### src/rtl/rbe_normquant_packer.sv
// rbe_normquant_packer: packs qa-bit quantized elements LSB-first into
// OUT_WIDTH-bit output words with valid/ready on both sides. A last marker
// flushes a partial word with a reduced byte strobe.
// Optional feature macro: RBE_NORMQUANT_PACKER_OVF_EN (sticky overflow flag
// when an accepted element carries set bits above qa).

package rbe_package;
  localparam int unsigned ACCUMULATOR_SIZE = 32;
endpackage

module rbe_normquant_packer #(
  parameter int unsigned ACC       = rbe_package::ACCUMULATOR_SIZE,
  parameter int unsigned OUT_WIDTH = 32
) (
  input  logic                   clk_i,
  input  logic                   rst_i,
  input  logic                   clear_i,
  input  logic                   start_i,
  input  logic [3:0]             qa_out_i,
  input  logic                   in_valid_i,
  output logic                   in_ready_o,
  input  logic [ACC-1:0]         in_data_i,
  input  logic                   in_last_i,
  output logic                   out_valid_o,
  input  logic                   out_ready_i,
  output logic [OUT_WIDTH-1:0]   out_data_o,
  output logic [OUT_WIDTH/8-1:0] out_strb_o,
  output logic                   out_last_o,
  output logic                   busy_o,
  output logic                   cfg_err_o,
  output logic                   ovf_o
);

  // SW holds any bit position or byte count up to OUT_WIDTH itself.
  localparam int unsigned SW = $clog2(OUT_WIDTH) + 1;
  // Fill counter must reach OUT_WIDTH/2-1 (qa=2 is the densest packing).
  localparam int unsigned CW = $clog2(OUT_WIDTH / 2);
  localparam int unsigned BN = OUT_WIDTH / 8;

  typedef enum logic [1:0] {S_IDLE, S_RUN, S_DRAIN} state_t;

  state_t               r_state;
  state_t               w_state_next;
  logic [3:0]           r_qa;
  logic                 r_cfg_err;
  logic [CW-1:0]        r_fill;
  logic [OUT_WIDTH-1:0] r_pack;
  logic [OUT_WIDTH-1:0] r_out_data;
  logic [BN-1:0]        r_out_strb;
  logic                 r_out_valid;
  logic                 r_out_last;

  logic                 w_in_ready;
  logic                 w_accept;
  logic                 w_out_fire;
  logic                 w_fill_last;
  logic                 w_complete;
  logic                 w_qa_ok;
  logic [SW-1:0]        w_fill_ext;
  logic [SW-1:0]        w_shamt;
  logic [SW-1:0]        w_nbytes;
  logic [OUT_WIDTH-1:0] w_elem;
  logic [OUT_WIDTH-1:0] w_merged;
  logic [BN-1:0]        w_strb;

  assign w_qa_ok    = (qa_out_i == 4'd2) || (qa_out_i == 4'd4) || (qa_out_i == 4'd8);
  assign w_accept   = in_valid_i & w_in_ready;
  assign w_out_fire = r_out_valid & out_ready_i;
  assign w_complete = w_accept & (w_fill_last | in_last_i);

  // Per-qa element extraction, bit offset, word-full test and byte count
  // of the word once the current element is merged.
  always_comb begin
    w_fill_ext  = SW'(r_fill);
    w_elem      = OUT_WIDTH'(in_data_i[7:0]);
    w_shamt     = w_fill_ext << 3;
    w_fill_last = (r_fill == CW'(OUT_WIDTH / 8 - 1));
    w_nbytes    = w_fill_ext + SW'(1);
    case (r_qa)
      4'd2: begin
        w_elem      = OUT_WIDTH'(in_data_i[1:0]);
        w_shamt     = w_fill_ext << 1;
        w_fill_last = (r_fill == CW'(OUT_WIDTH / 2 - 1));
        // ceil((fill+1)*2/8) == (fill+4)/4
        w_nbytes    = (w_fill_ext + SW'(4)) >> 2;
      end
      4'd4: begin
        w_elem      = OUT_WIDTH'(in_data_i[3:0]);
        w_shamt     = w_fill_ext << 2;
        w_fill_last = (r_fill == CW'(OUT_WIDTH / 4 - 1));
        // ceil((fill+1)*4/8) == (fill+2)/2
        w_nbytes    = (w_fill_ext + SW'(2)) >> 1;
      end
      default: begin
      end
    endcase
  end

  assign w_merged = r_pack | (w_elem << w_shamt);

  // Low w_nbytes strobe bits set; a full word naturally gives all ones.
  generate
    for (genvar gi = 0; gi < BN; gi++) begin : g_strb
      assign w_strb[gi] = (w_nbytes > SW'(gi));
    end
  endgenerate

  // State register.
  always_ff @(posedge clk_i or posedge rst_i) begin
    if (rst_i) begin
      r_state <= S_IDLE;
    end else if (clear_i) begin
      r_state <= S_IDLE;
    end else begin
      r_state <= w_state_next;
    end
  end

  // Next-state logic and input-side ready.
  always_comb begin
    w_state_next = r_state;
    w_in_ready   = 1'b0;
    case (r_state)
      S_IDLE: begin
        if (start_i) begin
          w_state_next = S_RUN;
        end
      end
      S_RUN: begin
        w_in_ready = ~r_out_valid | out_ready_i;
        if (w_accept && in_last_i) begin
          w_state_next = S_DRAIN;
        end
      end
      S_DRAIN: begin
        if (w_out_fire && r_out_last) begin
          w_state_next = S_IDLE;
        end
      end
      default: begin
        w_state_next = S_IDLE;
      end
    endcase
  end

  // Latch qa at job start; unsupported values fall back to 8 and flag sticky.
  always_ff @(posedge clk_i or posedge rst_i) begin
    if (rst_i) begin
      r_qa      <= 4'd8;
      r_cfg_err <= 1'b0;
    end else if (clear_i) begin
      r_qa      <= 4'd8;
      r_cfg_err <= 1'b0;
    end else if (r_state == S_IDLE && start_i) begin
      r_qa <= w_qa_ok ? qa_out_i : 4'd8;
      if (!w_qa_ok) begin
        r_cfg_err <= 1'b1;
      end
    end
  end

  // Assembly register and fill counter; both restart after a completed word.
  always_ff @(posedge clk_i or posedge rst_i) begin
    if (rst_i) begin
      r_pack <= '0;
      r_fill <= '0;
    end else if (clear_i) begin
      r_pack <= '0;
      r_fill <= '0;
    end else if (w_accept) begin
      if (w_complete) begin
        r_pack <= '0;
        r_fill <= '0;
      end else begin
        r_pack <= w_merged;
        r_fill <= r_fill + CW'(1);
      end
    end
  end

  // Output register: reload on word completion (even while draining), else
  // drop valid once the current word is taken.
  always_ff @(posedge clk_i or posedge rst_i) begin
    if (rst_i) begin
      r_out_valid <= 1'b0;
      r_out_data  <= '0;
      r_out_strb  <= '0;
      r_out_last  <= 1'b0;
    end else if (clear_i) begin
      r_out_valid <= 1'b0;
      r_out_data  <= '0;
      r_out_strb  <= '0;
      r_out_last  <= 1'b0;
    end else if (w_complete) begin
      r_out_valid <= 1'b1;
      r_out_data  <= w_merged;
      r_out_strb  <= w_strb;
      r_out_last  <= in_last_i;
    end else if (w_out_fire) begin
      r_out_valid <= 1'b0;
    end
  end

`ifdef RBE_NORMQUANT_PACKER_OVF_EN
  logic r_ovf;
  logic w_hi_set;

  // Any set bit above the latched qa is an overflow of the quantizer range.
  always_comb begin
    case (r_qa)
      4'd2:    w_hi_set = |in_data_i[ACC-1:2];
      4'd4:    w_hi_set = |in_data_i[ACC-1:4];
      default: w_hi_set = |in_data_i[ACC-1:8];
    endcase
  end

  // Sticky overflow flag.
  always_ff @(posedge clk_i or posedge rst_i) begin
    if (rst_i) begin
      r_ovf <= 1'b0;
    end else if (clear_i) begin
      r_ovf <= 1'b0;
    end else if (w_accept && w_hi_set) begin
      r_ovf <= 1'b1;
    end
  end

  assign ovf_o = r_ovf;
`else
  // Upper element bits are intentionally discarded in this build.
  logic w_unused_hi;
  assign w_unused_hi = ^in_data_i[ACC-1:8];
  assign ovf_o       = 1'b0;
`endif

  assign in_ready_o  = w_in_ready;
  assign out_valid_o = r_out_valid;
  assign out_data_o  = r_out_data;
  assign out_strb_o  = r_out_strb;
  assign out_last_o  = r_out_last;
  assign busy_o      = (r_state != S_IDLE);
  assign cfg_err_o   = r_cfg_err;

endmodule

### config.mk
export PLATFORM = asap7
export DESIGN_NAME = rbe_normquant_packer
export DESIGN_NICKNAME = d
export VERILOG_FILES = /design/src/rtl/rbe_normquant_packer.sv
export SDC_FILE = /design/constraint.sdc
export NUM_CORES = 1
export LEC_CHECK = 0
export ABC_AREA = 0
export BUFFER_PORTS_ARGS = -buffer_cell BUFx4_ASAP7_75t_R
export CAP_MARGIN = 5
export CORE_ASPECT_RATIO = 0.8
export CORE_MARGIN = 1.2
export CORE_UTILIZATION = 47
export CORNER = TC
export CTS_CLUSTER_DIAMETER = 15
export CTS_CLUSTER_SIZE = 20
export DETAILED_ROUTE_END_ITERATION = 16
export HOLD_SLACK_MARGIN = 8.0
export PLACE_DENSITY = 0.69
export SYNTH_ARGS = -nofsm -noshare
export SYNTH_HDL_FRONTEND = slang
export SYNTH_SLANG_ARGS = --single-unit
### constraint.sdc
# times in ps, capacitances in fF
create_clock -name clk_i -period 450 [get_ports clk_i]
set_input_delay 45 -clock clk_i [delete_from_list [all_inputs] [get_ports clk_i]]
set_output_delay 45 -clock clk_i [all_outputs]
set_load 3 [all_outputs]
### asap7_excerpts/config.mk
# From asap7/config.mk (excerpt)
# The design's config.mk overrides what is set with ?=.
export DONT_USE_CELLS          = *x1p*_ASAP7* *xp*_ASAP7*
export DONT_USE_CELLS          += SDF* ICG*
export MIN_ROUTING_LAYER       ?= M2
export MIN_CLK_ROUTING_LAYER   ?= M4
export MAX_ROUTING_LAYER       ?= M7
### asap7_excerpts/tech.lef
# From asap7/lef/asap7_tech_1x_201209.lef (excerpt)
LAYER M2
  TYPE ROUTING ;
  DIRECTION HORIZONTAL ;
  WIDTH 0.018 ;
  PITCH 0.045 0.036 ;
END M2
LAYER M3
  TYPE ROUTING ;
  DIRECTION VERTICAL ;
  PITCH 0.036 ;
  WIDTH 0.018 ;
END M3
LAYER M4
  TYPE ROUTING ;
  DIRECTION HORIZONTAL ;
  PITCH 0.048 ;
  WIDTH 0.024 ;
END M4
LAYER M5
  TYPE ROUTING ;
  DIRECTION VERTICAL ;
  PITCH 0.048 ;
  WIDTH 0.024 ;
END M5
LAYER M6
  TYPE ROUTING ;
  DIRECTION HORIZONTAL ;
  PITCH 0.064 ;
  WIDTH 0.032 ;
END M6
LAYER M7
  TYPE ROUTING ;
  DIRECTION VERTICAL ;
  PITCH 0.064 ;
  WIDTH 0.032 ;
  TYPE ROUTING ;
  DIRECTION VERTICAL ;
END M7
# From asap7/lef/asap7sc7p5t_28_R_1x_220121a.lef (excerpt)
SITE asap7sc7p5t
  CLASS CORE ;
  SIZE 0.054 BY 0.270 ;
END asap7sc7p5t
### asap7_excerpts/setRC.tcl
# From asap7/setRC.tcl (excerpt)
# kohm/um and fF/um, for estimates until the routed wires are extracted.
set_layer_rc -layer M2 -resistance 4.62311E-02 -capacitance 1.84542E-01
set_layer_rc -layer M3 -resistance 3.63251E-02 -capacitance 1.53955E-01
set_layer_rc -layer M4 -resistance 2.03083E-02 -capacitance 1.89434E-01
set_layer_rc -layer M5 -resistance 1.93005E-02 -capacitance 1.71593E-01
set_layer_rc -layer M6 -resistance 1.18619E-02 -capacitance 1.76146E-01
set_layer_rc -layer M7 -resistance 1.25311E-02 -capacitance 1.47030E-01
set_wire_rc -signal -resistance 3.23151E-02 -capacitance 1.73323E-01
set_wire_rc -clock -resistance 5.13971E-02 -capacitance 1.44549E-01
### asap7_excerpts/cells.lib
/* Excerpt of the cell library that the flow read, with its values unchanged. It holds, for a
   selection of cell families, the type with the most instances after synthesis (run 1). Some cells
   of the worst setup path after synthesis (run 1) are included. Delay tables are given for some
   arcs of that path, cut to the rows and columns near its slews and loads. Where several tables fit
   an arc's edges, the slowest sets its delay; tables that set no delay on this path are left out.
   The other tables are samples, cut to their first index points. Units and nominal conditions, the
   same in each file, are given once. Everything else is left out. */
/* asap7/lib/NLDM/asap7sc7p5t_AO_RVT_TT_nldm_211120.lib.gz */
library (asap7sc7p5t_AO_RVT_TT_nldm_211120) {
  delay_model : table_lookup;
  capacitive_load_unit (1,ff);
  leakage_power_unit : "1pW";
  time_unit : "1ps";
  voltage_unit : "1V";
  input_threshold_pct_fall : 50;
  input_threshold_pct_rise : 50;
  nom_temperature : 25;
  nom_voltage : 0.7;
  output_threshold_pct_fall : 50;
  output_threshold_pct_rise : 50;
  slew_lower_threshold_pct_fall : 10;
  slew_lower_threshold_pct_rise : 10;
  slew_upper_threshold_pct_fall : 90;
  slew_upper_threshold_pct_rise : 90;
  operating_conditions (PVT_0P7V_25C) {
    process : 1;
    temperature : 25;
    voltage : 0.7;
  }
  lu_table_template (delay_template_7x7_x1) {
    variable_1 : input_net_transition;
    variable_2 : total_output_net_capacitance;
  }
  cell (AO21x1_ASAP7_75t_R) {
    area : 0.08748;
    leakage_power () {
      value : 121.333;
    }
    pin (Y) {
      direction : output;
      function : "(A1 * A2) + (B)";
      timing () {
        related_pin : "A2";
        timing_sense : positive_unate;
        timing_type : combinational;
        cell_fall (delay_template_7x7_x1) {
          index_1 ("10, 20, 40");
          index_2 ("0.72, 1.44");
          values ( \
            "20.3209, 23.341", \
            "23.3386, 26.3504", \
            "28.2761, 31.4172" \
          );
        }
      }
    }
    pin (A1) {
      direction : input;
      capacitance : 0.556025;
    }
    pin (A2) {
      direction : input;
      capacitance : 0.57002;
    }
    pin (B) {
      direction : input;
      capacitance : 0.570737;
    }
  }
}
/* asap7/lib/NLDM/asap7sc7p5t_INVBUF_RVT_TT_nldm_220122.lib.gz */
library (asap7sc7p5t_INVBUF_RVT_TT_nldm_211120) {
  lu_table_template (delay_template_7x7_x1) {
    variable_1 : input_net_transition;
    variable_2 : total_output_net_capacitance;
  }
  cell (BUFx6f_ASAP7_75t_R) {
    area : 0.1458;
    pin (Y) {
      direction : output;
      function : "A";
      timing () {
        related_pin : "A";
        timing_sense : positive_unate;
        timing_type : combinational;
        cell_fall (delay_template_7x7_x1) {
          index_1 ("5, 10, 20");
          index_2 ("2.88, 5.76");
          values ( \
            "15.8558, 18.1043", \
            "17.6858, 19.9362", \
            "21.2604, 23.4789" \
          );
        }
      }
    }
    pin (A) {
      direction : input;
      capacitance : 1.20287;
    }
  }
  cell (INVx1_ASAP7_75t_R) {
    area : 0.04374;
    leakage_power () {
      value : 51.1588;
    }
    pin (Y) {
      direction : output;
      function : "!A";
    }
    pin (A) {
      direction : input;
      capacitance : 0.619928;
    }
  }
}
/* asap7/lib/NLDM/asap7sc7p5t_OA_RVT_TT_nldm_211120.lib.gz */
library (asap7sc7p5t_OA_RVT_TT_nldm_211120) {
  lu_table_template (delay_template_7x7_x1) {
    variable_1 : input_net_transition;
    variable_2 : total_output_net_capacitance;
  }
  power_lut_template (power_template_7x7_x1) {
    variable_1 : input_transition_time;
    variable_2 : total_output_net_capacitance;
  }
  cell (OA21x2_ASAP7_75t_R) {
    area : 0.10206;
    pin (Y) {
      direction : output;
      function : "(A1 * B) + (A2 * B)";
      timing () {
        related_pin : "A2";
        timing_sense : positive_unate;
        timing_type : combinational;
        cell_fall (delay_template_7x7_x1) {
          index_1 ("10, 20");
          index_2 ("1.44, 2.88");
          values ( \
            "25.1128, 28.5773", \
            "28.2634, 31.7266" \
          );
        }
      }
    }
    pin (A1) {
      direction : input;
      capacitance : 0.554684;
    }
    pin (A2) {
      direction : input;
      capacitance : 0.584891;
    }
    pin (B) {
      direction : input;
      capacitance : 0.572654;
    }
  }
  cell (OAI22x1_ASAP7_75t_R) {
    area : 0.1458;
    leakage_power () {
      value : 175.944;
    }
    pin (Y) {
      direction : output;
      function : "(!A1 * !A2) + (!B1 * !B2)";
      timing () {
        related_pin : "A2";
        timing_sense : negative_unate;
        timing_type : combinational;
        when : "(!A1 * B1 * !B2)";
        cell_rise (delay_template_7x7_x1) {
          index_1 ("10, 20");
          index_2 ("0.72, 1.44");
          values ( \
            "11.6709, 14.6971", \
            "14.684, 17.8365" \
          );
        }
      }
      internal_power () {
        related_pin : "B2";
        when : "(!A1 * A2 * !B1)";
        rise_power (power_template_7x7_x1) {
          index_1 ("5, 10");
          index_2 ("0.72, 1.44, 2.88");
          values ( \
            "0.38288, 0.383716, 0.385269", \
            "0.376819, 0.376965, 0.381142" \
          );
        }
      }
    }
    pin (A1) {
      direction : input;
      capacitance : 1.07027;
    }
    pin (A2) {
      direction : input;
      capacitance : 1.2082;
    }
    pin (B1) {
      direction : input;
      capacitance : 0.978748;
    }
    pin (B2) {
      direction : input;
      capacitance : 1.12179;
    }
  }
}
/* asap7/lib/NLDM/asap7sc7p5t_SEQ_RVT_TT_nldm_220123.lib */
library (asap7sc7p5t_SEQ_RVT_TT_nldm_220123) {
  lu_table_template (delay_template_7x7) {
    variable_1 : input_net_transition;
    variable_2 : total_output_net_capacitance;
  }
  power_lut_template (passive_power_template_7x1) {
    variable_1 : input_transition_time;
  }
  cell (DFFASRHQNx1_ASAP7_75t_R) {
    area : 0.37908;
    leakage_power () {
      value : 288.555;
    }
    pin (QN) {
      direction : output;
      function : "IQN";
      timing () {
        related_pin : "CLK";
        timing_sense : non_unate;
        timing_type : rising_edge;
        cell_fall (delay_template_7x7) {
          index_1 ("5, 10");
          index_2 ("2.88, 5.76, 11.52");
          values ( \
            "67.2161, 80.6453, 102.26", \
            "68.9454, 82.3745, 103.994" \
          );
        }
      }
    }
    pin (CLK) {
      direction : input;
      capacitance : 0.462899;
      internal_power () {
        when : "(!D * !RESETN * !SETN * !QN)";
        rise_power (passive_power_template_7x1) {
          index_1 ("5, 10");
          values ( \
            "0.267014, 0.264108" \
          );
        }
      }
    }
    pin (D) {
      direction : input;
      capacitance : 0.561679;
    }
    pin (RESETN) {
      direction : input;
      capacitance : 0.73979;
    }
    pin (SETN) {
      direction : input;
      capacitance : 1.07945;
    }
    ff (IQN,IQNN) {
      clear : "!SETN";
      clocked_on : "CLK";
      next_state : "!D";
      preset : "!RESETN";
    }
  }
}
/* asap7/lib/NLDM/asap7sc7p5t_SIMPLE_RVT_TT_nldm_211120.lib.gz */
library (asap7sc7p5t_SIMPLE_RVT_TT_nldm_211120) {
  lu_table_template (delay_template_7x7_x1) {
    variable_1 : input_net_transition;
    variable_2 : total_output_net_capacitance;
  }
  cell (AND2x4_ASAP7_75t_R) {
    area : 0.1458;
    pin (Y) {
      direction : output;
      function : "(A * B)";
      timing () {
        related_pin : "A";
        timing_sense : positive_unate;
        timing_type : combinational;
        cell_fall (delay_template_7x7_x1) {
          index_1 ("10, 20");
          index_2 ("2.88, 5.76");
          values ( \
            "21.0385, 24.1266", \
            "24.7494, 27.8549" \
          );
        }
      }
    }
    pin (A) {
      direction : input;
      capacitance : 1.02282;
    }
    pin (B) {
      direction : input;
      capacitance : 0.986417;
    }
  }
  cell (XOR2x2_ASAP7_75t_R) {
    area : 0.16038;
    pin (Y) {
      direction : output;
      function : "(A * !B) + (!A * B)";
      timing () {
        related_pin : "A";
        timing_sense : positive_unate;
        timing_type : combinational;
        when : "!B";
        cell_fall (delay_template_7x7_x1) {
          index_1 ("40, 80");
          index_2 ("1.44, 2.88, 5.76");
          values ( \
            "37.2892, 40.904, 46.8308", \
            "47.2866, 51.0769, 57.1851" \
          );
        }
      }
    }
    pin (A) {
      direction : input;
      capacitance : 0.920837;
    }
    pin (B) {
      direction : input;
      capacitance : 0.972031;
    }
  }
}
# [Cells and area after synthesis (run 1), for the excerpt's cell types]
[synth_cells_by_type] cell="DFFASRHQNx1" count=80 area_um2=30.326
[synth_cells_by_type] cell="OAI22x1" count=66 area_um2=9.623
[synth_cells_by_type] cell="INVx1" count=51 area_um2=2.231
[synth_cells_by_type] cell="OA21x2" count=41 area_um2=4.184
[synth_cells_by_type] cell="AO21x1" count=19 area_um2=1.662
[synth_cells_by_type] cell="BUFx6f" count=3 area_um2=0.437
[synth_cells_by_type] cell="AND2x4" count=2 area_um2=0.292
[synth_cells_by_type] cell="XOR2x2" count=1 area_um2=0.160
[synth_cells_by_type] cell="other types (26)" count=130 area_um2=13.647
[synth_cells_by_type] cell="total" count=393 area_um2=62.563

# [Slew, load and delay along the worst setup path after synthesis (run 1)]
# OpenSTA, ideal clock, no wires.
[synth_launch] path_type="register to register" launch_clock_arrival_ps=0.0
[synth_path_arcs] cell="DFFASRHQNx1" arc="CLK->QN" edge_in_out="rise->fall" input_slew_ps=0.0 fanout=7 load_fF=4.27 arc_delay_ps=72.0
[synth_path_arcs] cell="XOR2x2" arc="A->Y" edge_in_out="fall->fall" input_slew_ps=47.0 fanout=3 load_fF=2.55 arc_delay_ps=41.8
[synth_path_arcs] cell="AND2x4" arc="B->Y" edge_in_out="fall->fall" input_slew_ps=16.2 fanout=5 load_fF=2.77 arc_delay_ps=22.1
[synth_path_arcs] cell="OA21x2" arc="A2->Y" edge_in_out="fall->fall" input_slew_ps=10.2 fanout=3 load_fF=2.06 arc_delay_ps=26.7
[synth_path_arcs] cell="AO21x1" arc="A2->Y" edge_in_out="fall->fall" input_slew_ps=13.4 fanout=1 load_fF=1.20 arc_delay_ps=23.4
[synth_path_arcs] cell="BUFx6f" arc="A->Y" edge_in_out="fall->fall" input_slew_ps=13.0 fanout=8 load_fF=5.26 arc_delay_ps=20.6
[synth_path_arcs] cell="AND2x4" arc="A->Y" edge_in_out="fall->fall" input_slew_ps=10.7 fanout=2 load_fF=2.97 arc_delay_ps=21.4
[synth_path_arcs] cell="BUFx12f" arc="A->Y" edge_in_out="fall->fall" input_slew_ps=9.9 fanout=10 load_fF=17.74 arc_delay_ps=22.6
[synth_path_arcs] cell="BUFx12f" arc="A->Y" edge_in_out="fall->fall" input_slew_ps=16.1 fanout=10 load_fF=12.06 arc_delay_ps=22.8
[synth_path_arcs] cell="OAI22x1" arc="A2->Y" edge_in_out="fall->rise" input_slew_ps=12.6 fanout=1 load_fF=0.56 arc_delay_ps=11.8
[synth_capture] arrival_ps=285.2 required_ps=421.4 setup_slack_ps=136.2

==> metrics.md, run 1 <==
| Metric | Value |
|---|---|
| Outcome | complete, no violations |
| Residual DRC count | 0 |
| Most used DFF post-synth | DFFASRHQNx1 |
| Sequential share of the synthesized area | 0.485 |
| Largest net degree at the start of global routing | 53 |
| Total Nets Final | 565 |
| Worst hold path class | in2async |
| Reg clk slew, reported paths | 27 ps |
| Tightest hold margin | about 13 ps |
| Leading cell types by total area after synthesis | DFFASRHQNx1 (48%), OAI22x1 (15%), OA21x2 (6.7%), INVx1 (3.6%), AO21x1 (2.7%) |
| Max-cap viol count | 0 |
| Core Util, Final | 0.572 |
| Floorplan die area | 195 sq um |
| Remaining antenna violation count after routing | 0 |
| RSZ-0062 raised after global routing | no |
| Peak fanout along the critical path | 21 |
| Clk buf depth | 2 |
| Source-to-sink clock delay at the later pin of the worst-skew pair | 66 ps |
| Fraction of final layout cells sized beyond drive strength 1 | 0.290 |
| Final Skew | 4.66 ps |
| Number of top-level design ports | 85 |
| Total routing usage reported by global routing | 0.0795 |
| Maximum level of the CTS H-tree | 3 |
| GP Congestion | 0.545 |
| Count of inserted antenna diode cells | 0 |
| CTS sink cnt | 80 |
| Shortest clock period the worst path allows after layout | between 400 and 500 ps |
| Height of the die | 12.7 microns |
| Synth Instances | 393 |
| CP endpoint kind | flop |
| Synthesized area divided by synthesized cell count | 0.159 sq um |
| Final non-filler cell area | 73.5 sq um |
| Placeable core area | 128 sq um |
| CP Data Required Time | 494 ps |
| Number of unique standard cell types used by synthesis | 34 |
| Via-to-Cell Ratio | 7.13 |
| Gr ovfl total | 0 |
| Share of the synthesized area in the top cell type | 0.485 |
| Area after detailed placement | about 71 sq um |
| Critical Path AT | 445 ps |
| Total vias in the final route | 4288 |
| Placed wire-length estimate after detailed placement | 899 microns |
| Horizontal extent of the die | ~15 microns |
| Drt wl/cell | 2.06 microns |
| Biggest cell delay along the critical path | 98 ps |
| Total power per unit cell area | about 4700 mW/mm^2 |
| Cell accounting for the most synthesized area | DFFASRHQNx1 |
| Clock tree root driver cell | BUFx4 |
| Final cycle utilization of the critical path | 0.893 |
| TritonCTS clock tree | built |
| Total Neg Setup Slack | 0 ps |
| Fraction of registers with async set or reset after synthesis | 1.00 |
| Type of the worst setup path | reg2reg |
| Number of max-slew violations in the final report | 0 |
| Total Wirelength | 1.24 mm |
| Sum of buffers and inverters on the critical path | 2 |
| Relative slew margins | 0.483 |
| Achievable clock frequency | 2490 MHz |
| Slowest library cell on the worst path | DFFASRHQNx1 |
| Vias in the first global route | 3881 |
| Post-CTS setup buffer count | 0 |
| Kind of start point of the critical path | flop |
| Commonest non-fill, non-tap cells in the layout | DFFASRHQNx1 (80), TIEHIx1 (80), BUFx4 (68) |
| Clock buffers created by TritonCTS | 9 |
| Global-route wire length before repair | between 1.5 and 2 mm |
| Area growth from synthesis to layout | 17.5% |
| Number of synthesis warnings | 1 |
| Worst voltage drop across the vdd grid | 1550 uV |
| Worst path top cell family by delay | simple AND/OR/NAND/NOR gates |
| CTS resizes | 0 |
| Number of detailed-route iterations in the first pass | 5 |
| Leakage dissipation | 54.3 nW |
| Chain of cells forming the critical path | INVx1 -> OR4x1 -> AND4x2 -> AO21x1 -> AND2x4 -> BUFx6f -> OAI22x1 |
| Initial detailed-routing violation count | 114 |
| Initial standard-cell utilization of the core | 0.487 |
| Worst-margin pin slew | 165 ps |
| Row Count | 37 |
| Setup violators final | 0 |
| Number of I/O port buffers | 59 |
| Count of state elements after synthesis | 80 |
| Fin. Hold Viols | 0 |
| Post-synthesis instance area | around 63 sq um |
final timing paths:
path | startpoint | cells after the start | to | slack, ps
worst min register to register | out_data_o[4] | 1 | out_data_o[4] | 56
min in group clk_i | out_ready_i | 3 | out_valid_o | 14
worst min-delay path | rst_i | 2 | out_data_o[6] | 13
max in group asynchronous | rst_i | 3 | out_data_o[25] | 328
worst max register to register | r_qa[2] | 7 | out_data_o[20] | 48
worst max-delay path | r_qa[2] | 7 | out_data_o[20] | 48
registers in the layout, summed over array words and instances, names as in the netlist:
register     cells
r_pack          32
r_qa             3
cfg_err_o        1
r_state          2
out_last_o       1
out_strb_o       4
r_fill           4
out_valid_o      1
out_data_o      32
worst register-to-register path: cells and delay by family (launching register included):
family                 cells  stage delay [ps]
and+or+nand+nor            3              117
DFF                        1               98
buffers and inverters      2               91
AOI/OAI and AO/OA          2               73
cell families (layout without fill, tap and decap cells):
group / Yosys count / count (layout) / synth area share
flops: 80 / 80 / 0.485
simple gates: 75 / 75 / 0.112
other cells: 2 / 81 / 0.00140
compound gates: 149 / 149 / 0.294
buf+inv: 82 / 137 / 0.0955
xor+xnor: 5 / 5 / 0.0128
what timing repair did:
item / in CTS / in global routing
endpoints found under the hold margin: 4 / 0
endpoints found under the setup margin: 0 / 0
hold buffers: 3 / 0
Yosys cell counts, types with 2 or more instances:
library cell	count
DFFASRHQNx1	80
OAI22x1	66
INVx1	51
OA21x2	41
AO21x1	19
OR3x1	19
NAND2x1	17
BUFx2	11
BUFx3	10
AND2x2	8
AOI21x1	6
BUFx12f	6
NOR2x1	6
AND3x1	5
OR4x1	5
AND4x1	4
AOI22x1	4
OAI21x1	4
OR2x2	4
XNOR2x2	4
AND5x1	3
BUFx6f	3
OA211x2	3
AND2x4	2
AO221x1	2
AO22x1	2
through the flow:
step,worst slack [ps],instances,power [mW]
2_1_floorplan,99.3,472,0.197
3_3_place_gp,60.6,582,0.209
3_5_place_dp,59.4,582,0.209
4_1_cts,53.8,601,0.345
5_1_grt,35.1,601,0.356
6_report,48.3,601,0.342
cell type report:
class | instances | area [sq um]
clock inverter | 5 | 0.656
timing repair buffer | 69 | 7.03
inverter | 52 | 2.30
clock buffer | 11 | 1.30
tie | 81 | 3.54
fill | 653 | 54.9
sequential | 80 | 30.3
tap | 74 | 2.16
multi-input combinational | 229 | 26.2
power by group:
group	internal (mW)	switching (mW)
sequential	0.128	0.00510
combinational	0.0262	0.0458
clock	0.0585	0.0781
total	0.213	0.129
layer usage:
| metal | routed length (microns) | GRT usage | up-vias |
|---|---|---|---|
| M7 | 0 | 0 | - |
| M6 | 0 | 0 | 0 |
| M5 | 32 | 0.0225 | 0 |
| M4 | 119 | 0.0330 | 44 |
| M3 | 596 | 0.148 | 240 |
| M2 | 488 | 0.189 | 2445 |
| M1 | - | - | 1559 |
(Power assumes the default switching activity.)
==> run 2, diff against run 1 <==
Settings changed: ABC_AREA 0 to 1, PLACE_DENSITY 0.69 to 0.68.
==> run 2 against run 1 <==
Via count is 12% higher. Sequential power increased by 14%. Count of clock-buffer cells in the layout increased by 1. Largest cell class is now multi-input combinational cells. Critical path type unchanged. Critical endpoint is now out_strb_o[1]. Flip-flop and latch count is the same. Core utilization down 1.0 points.
==> metrics.md, run 2 <==
| Metric | Value |
|---|---|
| Max-cap viol count | 0 (unchanged) |
| Adder-cell share of the synthesized area | 0 (unchanged) |
| CTS resizes | 0 (unchanged) |
| Horizontal extent of the die | 16.4 microns (+7.2%) |
| Commonest non-fill, non-tap cells in the layout | INVx1 (85), DFFASRHQNx1 (80), TIEHIx1 (80) |
| Clock Power Share | 0.264 (-0.136) |
| Sequential share of the synthesized area | 0.411 (-0.0734) |
| Remaining antenna violation count after routing | 0 (unchanged) |
| Type of the worst setup path | reg2reg |
| Post-CTS setup buffer count | 0 (unchanged) |
| Post-synthesis compound-gate area fraction | 0.224 (-0.0702) |
| Placed instance count | 711 (+22%) |
| Shortest clock period the worst path allows after layout | 392 ps (-10.0 ps) |
| Fraction of registers with async set or reset after synthesis | 1.00 (unchanged) |
| Total power per unit cell area | 5950 mW/mm^2 (+28%) |
| Number of I/O port buffers | 59 (unchanged) |
| Total Wirelength | 1.39 mm (+12%) |
| CP endpoint kind | flop |
| Count of state elements after synthesis | 80 (unchanged) |
| Final Skew | 4.18 ps (-0.489 ps) |
| Number of synthesis warnings | 1 (unchanged) |
| Synthesized area divided by synthesized cell count | 0.143 sq um (-9.9%) |
| Global-route wire length before repair | 2.25 mm (+13%) |
| Number of max-slew violations in the final report | 0 (unchanged) |
| Fraction of final layout cells sized beyond drive strength 1 | 0.198 (-0.0919) |
| Leading cell types by total area after synthesis | DFFASRHQNx1 (41%), AOI21x1 (12%), NAND3x1 (7.6%), OAI21x1 (7.3%), NAND2x1 (6.9%) |
| Outcome | complete, no violations |
| Floorplan die area | 223 sq um (+15%) |
| Placed wire-length estimate after detailed placement | 1.01 mm (+13%) |
| Area after detailed placement | 82.7 sq um (+16%) |
| Flip-flop and latch area | 30.3 sq um (unchanged) |
| Total vias in the final route | 4803 (+12%) |
| Row Count | 40 (+8.1%) |
| Total power consumption of the routed design | 503 uW (+47%) |
| Number of standard cells in the layout, taps in and fillers out | 730 (+21%) |
| Proportion of power drawn by combinational gates | 0.435 (+0.224) |
| Share of the synthesized area in the top cell type | 0.411 (-0.0734) |
| Critical Path AT | 439 ps (-6 ps) |
| Main combinational cell family by area after synthesis | simple AND/OR/NAND/NOR gates |
| Clock tree root driver cell | BUFx4 |
| Clock buffers created by TritonCTS | 9 (unchanged) |
| Area growth from synthesis to layout | 14.8% |
| Maximum level of the CTS H-tree | 3 (unchanged) |
| Final non-filler cell area | 84.6 sq um (+15%) |
| Total Neg Setup Slack | 0 ps (unchanged) |
| GP Congestion | 0.554 (+1.6%) |
| Post-route setup slack | 58.3 ps (+10.0 ps) |
| CP Data Required Time | 497 ps (+4 ps) |
| Total area of multi-input combinational cells | 35.4 sq um (+35%) |
| Most frequent standard cell in the layout excluding fill and tap cells | INVx1 |
| Tightest hold margin | 14.3 ps (+1.78 ps) |
| Final cycle utilization of the critical path | 0.870 (-0.0222) |
| Worst hold path class | in2reg |
| Switching Share | 0.468 (+0.0911) |
| Reg clk slew, reported paths | 25 ps (about the same) |
| Residual DRC count | 0 (unchanged) |
| Core Util, Final | 0.562 (-0.0100) |
| Fill cell total of the finished layout | 786 (+20%) |
| Number of unique standard cell types used by synthesis | 34 (unchanged) |
| Count of inserted antenna diode cells | 0 (unchanged) |
| Largest net degree at the start of global routing | 58 (+9.4%) |
| Vias in the first global route | 4381 (+13%) |
| Cell with the most instances after synthesis | INVx1 |
| Initial detailed-routing violation count | 64 (-44%) |
| Worst voltage drop across the vdd grid | 2250 uV (+45%) |
| Total routing usage reported by global routing | 0.0796 (+0.0000967) |
| Sequential cell fraction of total power | 0.301 (-0.089) |
| Post-synthesis instance area | 73.7 sq um (+18%) |
| Achievable clock frequency | 2550 MHz (+2.6%) |
| Most used DFF post-synth | DFFASRHQNx1 |
| Number of top-level design ports | 85 (unchanged) |
| Gr ovfl total | 0 (unchanged) |
| Number of hold buffers added after cts | 2 (-1) |
| Setup violators final | 0 (unchanged) |
| Parity-gate share of the synthesized area counting xor and xnor cells | 0.0109 (-0.00194) |
| Total Nets Final | 688 (+22%) |
| Leakage dissipation | 61.2 nW (+13%) |
| Number of detailed-route iterations in the first pass | 3 (-2) |
| CTS sink cnt | 80 (unchanged) |
| Simple-gate share of the synthesized area | 0.245 (+0.134) |
| Synth Instances | 514 (+31%) |
| Worst-margin pin slew | 206 ps (+40.9 ps) |
| TritonCTS clock tree | built |
| Pint | 268 uW (+26%) |
| Net Sw Power | 236 uW (+83%) |
| Via-to-Cell Ratio | 6.58 (-7.8%) |
| Source-to-sink clock delay at the later pin of the worst-skew pair | 65 ps (-2 ps) |
| Clk buf depth | 2 (unchanged) |
| Height of the die | 13.6 microns (+6.9%) |
| Placeable core area | 150 sq um (+17%) |
| Initial standard-cell utilization of the core | 0.490 (+0.00273) |
| Peak fanout along the critical path | 37 (+76%) |
| Setup Slack @ Placement | 67.2 ps (+7.80 ps) |
| Relative slew margins | 0.356 (-0.128) |
| RSZ-0062 raised after global routing | no |
| Fin. Hold Viols | 0 (unchanged) |
| Drt wl/cell | 1.90 microns (-7.5%) |
| Cell accounting for the most synthesized area | DFFASRHQNx1 |
| Most frequent cells after synthesis | INVx1 (87), DFFASRHQNx1 (80), AOI21x1 (76), NAND2x1 (58), OAI21x1 (46) |
| Kind of start point of the critical path | flop |
[run 2: cell types whose count changed in the layout (fill, tap and decap cells not counted), sizes merged, moves of 39 or more]
cell	change
OAI22	-63
NAND3	+39
NAND2	+41
INV	+43
OAI21	+42
AOI21	+70
[run 2: per-layer routing]
| metal | up-vias | global-route usage | wire (microns) |
|---|---|---|---|
| M1 | 1806 | - | - |
| M3 | 246 | 0.143 | 626 |
| M2 | 2711 | 0.199 | 587 |
| M6 | 0 | 0 | 0 |
| M5 | 0 | 0.0210 | 43 |
| M7 | - | 0 | 0 |
| M4 | 40 | 0.0295 | 131 |
[run 2: final timing paths]
path	slack, ps	cells past startpoint	endpoint	start
max in group asynchronous	317	4	r_state[0]	rst_i
min in group asynchronous	22	3	out_data_o[8]	rst_i
setup reg to reg	58	10	out_strb_o[1]	r_qa[1]
hold / removal	14	3	out_valid_o	out_ready_i
setup / recovery	58	10	out_strb_o[1]	r_qa[1]
hold reg to reg	57	1	out_strb_o[0]	out_strb_o[0]
[run 2: power by group through the flow]
stage	logic [mW]	clock network [mW]	registers, mW
after CTS	0.219	0.136	0.152
after floorplan	0.194	0	0.150
after detailed placement	0.218	0	0.156
final	0.219	0.133	0.152
after global placement	0.218	0	0.156
after global routing	0.230	0.141	0.153
[run 2: cells by family after synthesis]
| kind of cell | count (synthesis) |
|---|---|
| compound gates | 143 |
| xor+xnor | 5 |
| buf+inv | 122 |
| flops | 80 |
| other cells | 2 |
| simple gates | 162 |
[run 2: final cells by class]
class,instances,share of cell area
Inverter,95,0.0514
Timing Repair Buffer,68,0.0827
Tap cell,80,0.0276
Clock inverter,4,0.00379
Sequential cell,80,0.358
Tie cell,81,0.0419
Multi-Input combinational cell,310,0.418
Clock buffer,12,0.0162
[run 2: worst max-delay path: stages (launching register included)]
cell         delay [ps]
DFFASRHQNx1          98
INVx2                29
NOR2x1               16
OAI21x1              45
NOR2x2               23
NOR2x2               16
AOI21x1              20
BUFx10               42
NAND2x2              39
NAND2x1              16
NAND2x1              13
==> run 3, diff against run 2 <==
Settings changed: PLACE_DENSITY 0.68 to 0.71, RECOVER_POWER set to 25.
Clock period 450 ps to 320 ps, I/O delays scaled along.
==> run 3 against run 2 <==
Setup slack got worse by 50 ps. Core utilization grew 3.1 points. Flip-flop and latch count stayed put. Via count rose by 4.4%. Power grew 53%. Global-route usage is 0.19 points higher. Sequential power up 36%. Non-clock buffer count increased by 37. First-iteration DRC count up 83%. Final cell count rose by 5.1%. Sequential share of layout area decreased by 1.9 points. Largest cell class unchanged. Highest routed layer unchanged.
==> metrics.md, run 3 (same netlist as run 2, synthesis figures left out) <==
| Metric | Value |
|---|---|
| Outcome | complete, no violations |
| Floorplan die area | 223 sq um (unchanged) |
| Clock tree root driver cell | BUFx4 |
| Worst reg2reg startpoint | r_qa[2] |
| Number of I/O port buffers | 59 (unchanged) |
| Initial standard-cell utilization of the core | 0.490 (unchanged) |
| Drt wl/cell | 1.89 microns (-0.50%) |
| Core Util, Final | 0.594 (+0.0313) |
| Peak fanout along the critical path | 13 (-65%) |
| Critical Path AT | 359 ps (-80 ps) |
| Number of standard cells in the layout, taps in and fillers out | 767 (+5.1%) |
| Area after detailed placement | 85.6 sq um (+3.5%) |
| Fraction of final layout cells sized beyond drive strength 1 | 0.249 (+0.0504) |
| Most frequent standard cell in the layout excluding fill and tap cells | INVx1 |
| Achievable clock frequency | 3210 MHz (+26%) |
| Final cycle utilization of the critical path | 0.973 (+0.103) |
| Total Wirelength | 1.45 mm (+4.5%) |
| Via-to-Cell Ratio | 6.53 (-0.68%) |
| Total area of multi-input combinational cells | 35.8 sq um (+1.1%) |
| Placed wire-length estimate after detailed placement | 1.12 mm (+10%) |
| Placed instance count | 738 (+3.8%) |
| Total Nets Final | 725 (+5.4%) |
| Flip-flop and latch area | 30.3 sq um (unchanged) |
| Worst-margin pin slew | 200 ps (-5.90 ps) |
| CP Data Required Time | 367 ps (-130 ps) |
| Remaining antenna violation count after routing | 0 (unchanged) |
| Source-to-sink clock delay at the later pin of the worst-skew pair | 66 ps (about the same) |
| CP endpoint kind | flop |
| Worst voltage drop across the vdd grid | 2730 uV (+21%) |
| Fin. Hold Viols | 0 (unchanged) |
| Setup violators final | 0 (unchanged) |
| Residual DRC count | 0 (unchanged) |
| Clock buffers created by TritonCTS | 9 (unchanged) |
| Global-route wire length before repair | 2.31 mm (+2.6%) |
| Maximum level of the CTS H-tree | 3 (unchanged) |
| Number of max-slew violations in the final report | 0 (unchanged) |
| Placeable core area | 150 sq um (unchanged) |
| Vias in the first global route | 4515 (+3.1%) |
| Clk buf depth | 2 (unchanged) |
| Horizontal extent of the die | 16.4 microns (unchanged) |
| Worst hold path class | in2reg |
| Relative slew margins | 0.374 (+0.0184) |
| Number of detailed-route iterations in the first pass | 4 (+1) |
| Final non-filler cell area | 89.3 sq um (+5.6%) |
| Hold Startpoint | qa_out_i[0] |
| Gr ovfl total | 0 (unchanged) |
| Count of inserted antenna diode cells | 0 (unchanged) |
| GP Congestion | 0.578 (+4.4%) |
| Kind of start point of the critical path | flop |
| Largest net degree at the start of global routing | 28 (-52%) |
| Initial detailed-routing violation count | 117 (+83%) |
| Leakage dissipation | 70.6 nW (+15%) |
| Commonest non-fill, non-tap cells in the layout | INVx1 (86), DFFASRHQNx1 (80), TIEHIx1 (80) |
| Area growth from synthesis to layout | 21.1% |
| Height of the die | 13.6 microns (unchanged) |
| Number of top-level design ports | 85 (unchanged) |
| Fill cell total of the finished layout | 791 (+0.64%) |
| Max-cap viol count | 0 (unchanged) |
| Total vias in the final route | 5012 (+4.4%) |
| Row Count | 40 (unchanged) |
| Shortest clock period the worst path allows after layout | 311 ps (-80.3 ps) |
| Critical path origin | r_qa[2] |
| TritonCTS clock tree | built |
| Type of the worst setup path | reg2reg |
| CTS sink cnt | 80 (unchanged) |
| Final Skew | 4.51 ps (+0.330 ps) |
| Total power per unit cell area | 8620 mW/mm^2 (+45%) |
| Reg clk slew, reported paths | 24 ps (about the same) |
| Total routing usage reported by global routing | 0.0815 (+0.00194) |
==> run 3: path summary, 6_finish.rpt <==
kind | endpoint | slack (ps) | depth (start not counted)
setup reg to reg | r_pack[1] | 9 | 10
setup / recovery | r_pack[1] | 9 | 10
max in group asynchronous | r_state[0] | 147 | 5
min in group asynchronous | out_data_o[21] | 51 | 4
hold / removal | r_qa[2] | 13 | 5
hold reg to reg | out_strb_o[0] | 57 | 1
==> run 3: repair_timing <==
item / in CTS / in global routing
pin swaps: 0 / 3
resized for setup: 3 / 12
setup endpoints to repair: 56 / 57
hold buffers: 6 / 0
endpoints found under the hold margin: 21 / 0
gates cloned: 0 / 2
setup buffers: 0 / 5
==> run 3: area by class of cell <==
class                           instances  area share
Inverter                               95      0.0491
Multi-Input combinational cell        310       0.400
Timing Repair Buffer                  105       0.122
Tap cell                               80      0.0261
Tie cell                               81      0.0397
Sequential cell                        80       0.340
Clock inverter                          2     0.00196
Clock buffer                           14      0.0214
==> run 3: worst max-delay path, cell delays in order, from the launching register on <==
cell	delay, ps
DFFASRHQNx1	64
BUFx6f	28
INVx4	14
NOR2x2	10
OAI21x1	22
BUFx3	31
XOR2x2	31
AOI21x1	21
NAND3x2	18
BUFx6f	30
AOI21x1	16
==> run 3: per-layer routing <==
metal | track usage | vias up | wire length (microns) | share of wire
M6 | 0 | 0 | 0 | 0
M2 | 0.202 | 2818 | 579 | 0.40
M5 | 0.0232 | 0 | 51 | 0.035
M4 | 0.0272 | 47 | 140 | 0.096
M7 | 0 | - | 0 | 0
M3 | 0.149 | 268 | 680 | 0.47
M1 | - | 1879 | - | -
==> run 3: power breakdown <==
part | leakage (nW) | internal (mW) | total, mW | switching, mW
sequential | 11.4 | 0.196 | 0.206 | 0.00954
combinational | 56.4 | 0.119 | 0.345 | 0.225
clock | 2.75 | 0.116 | 0.219 | 0.103
==> run 3: through the flow <==
stage / hold WS (ps) / worst slack [ps] / total power [mW] / TNS (ps)
after CTS: 10.8 / 1.45 / 0.766 / 0
final: 12.9 / 8.57 / 0.770 / 0
after global routing: 9.91 / -1.19 / 0.799 / -4.65
after floorplan: 40.3 / -6.23 / 0.484 / -157
after detailed placement: 58.9 / -16.1 / 0.546 / -529
after global placement: 58.7 / -13.3 / 0.543 / -415
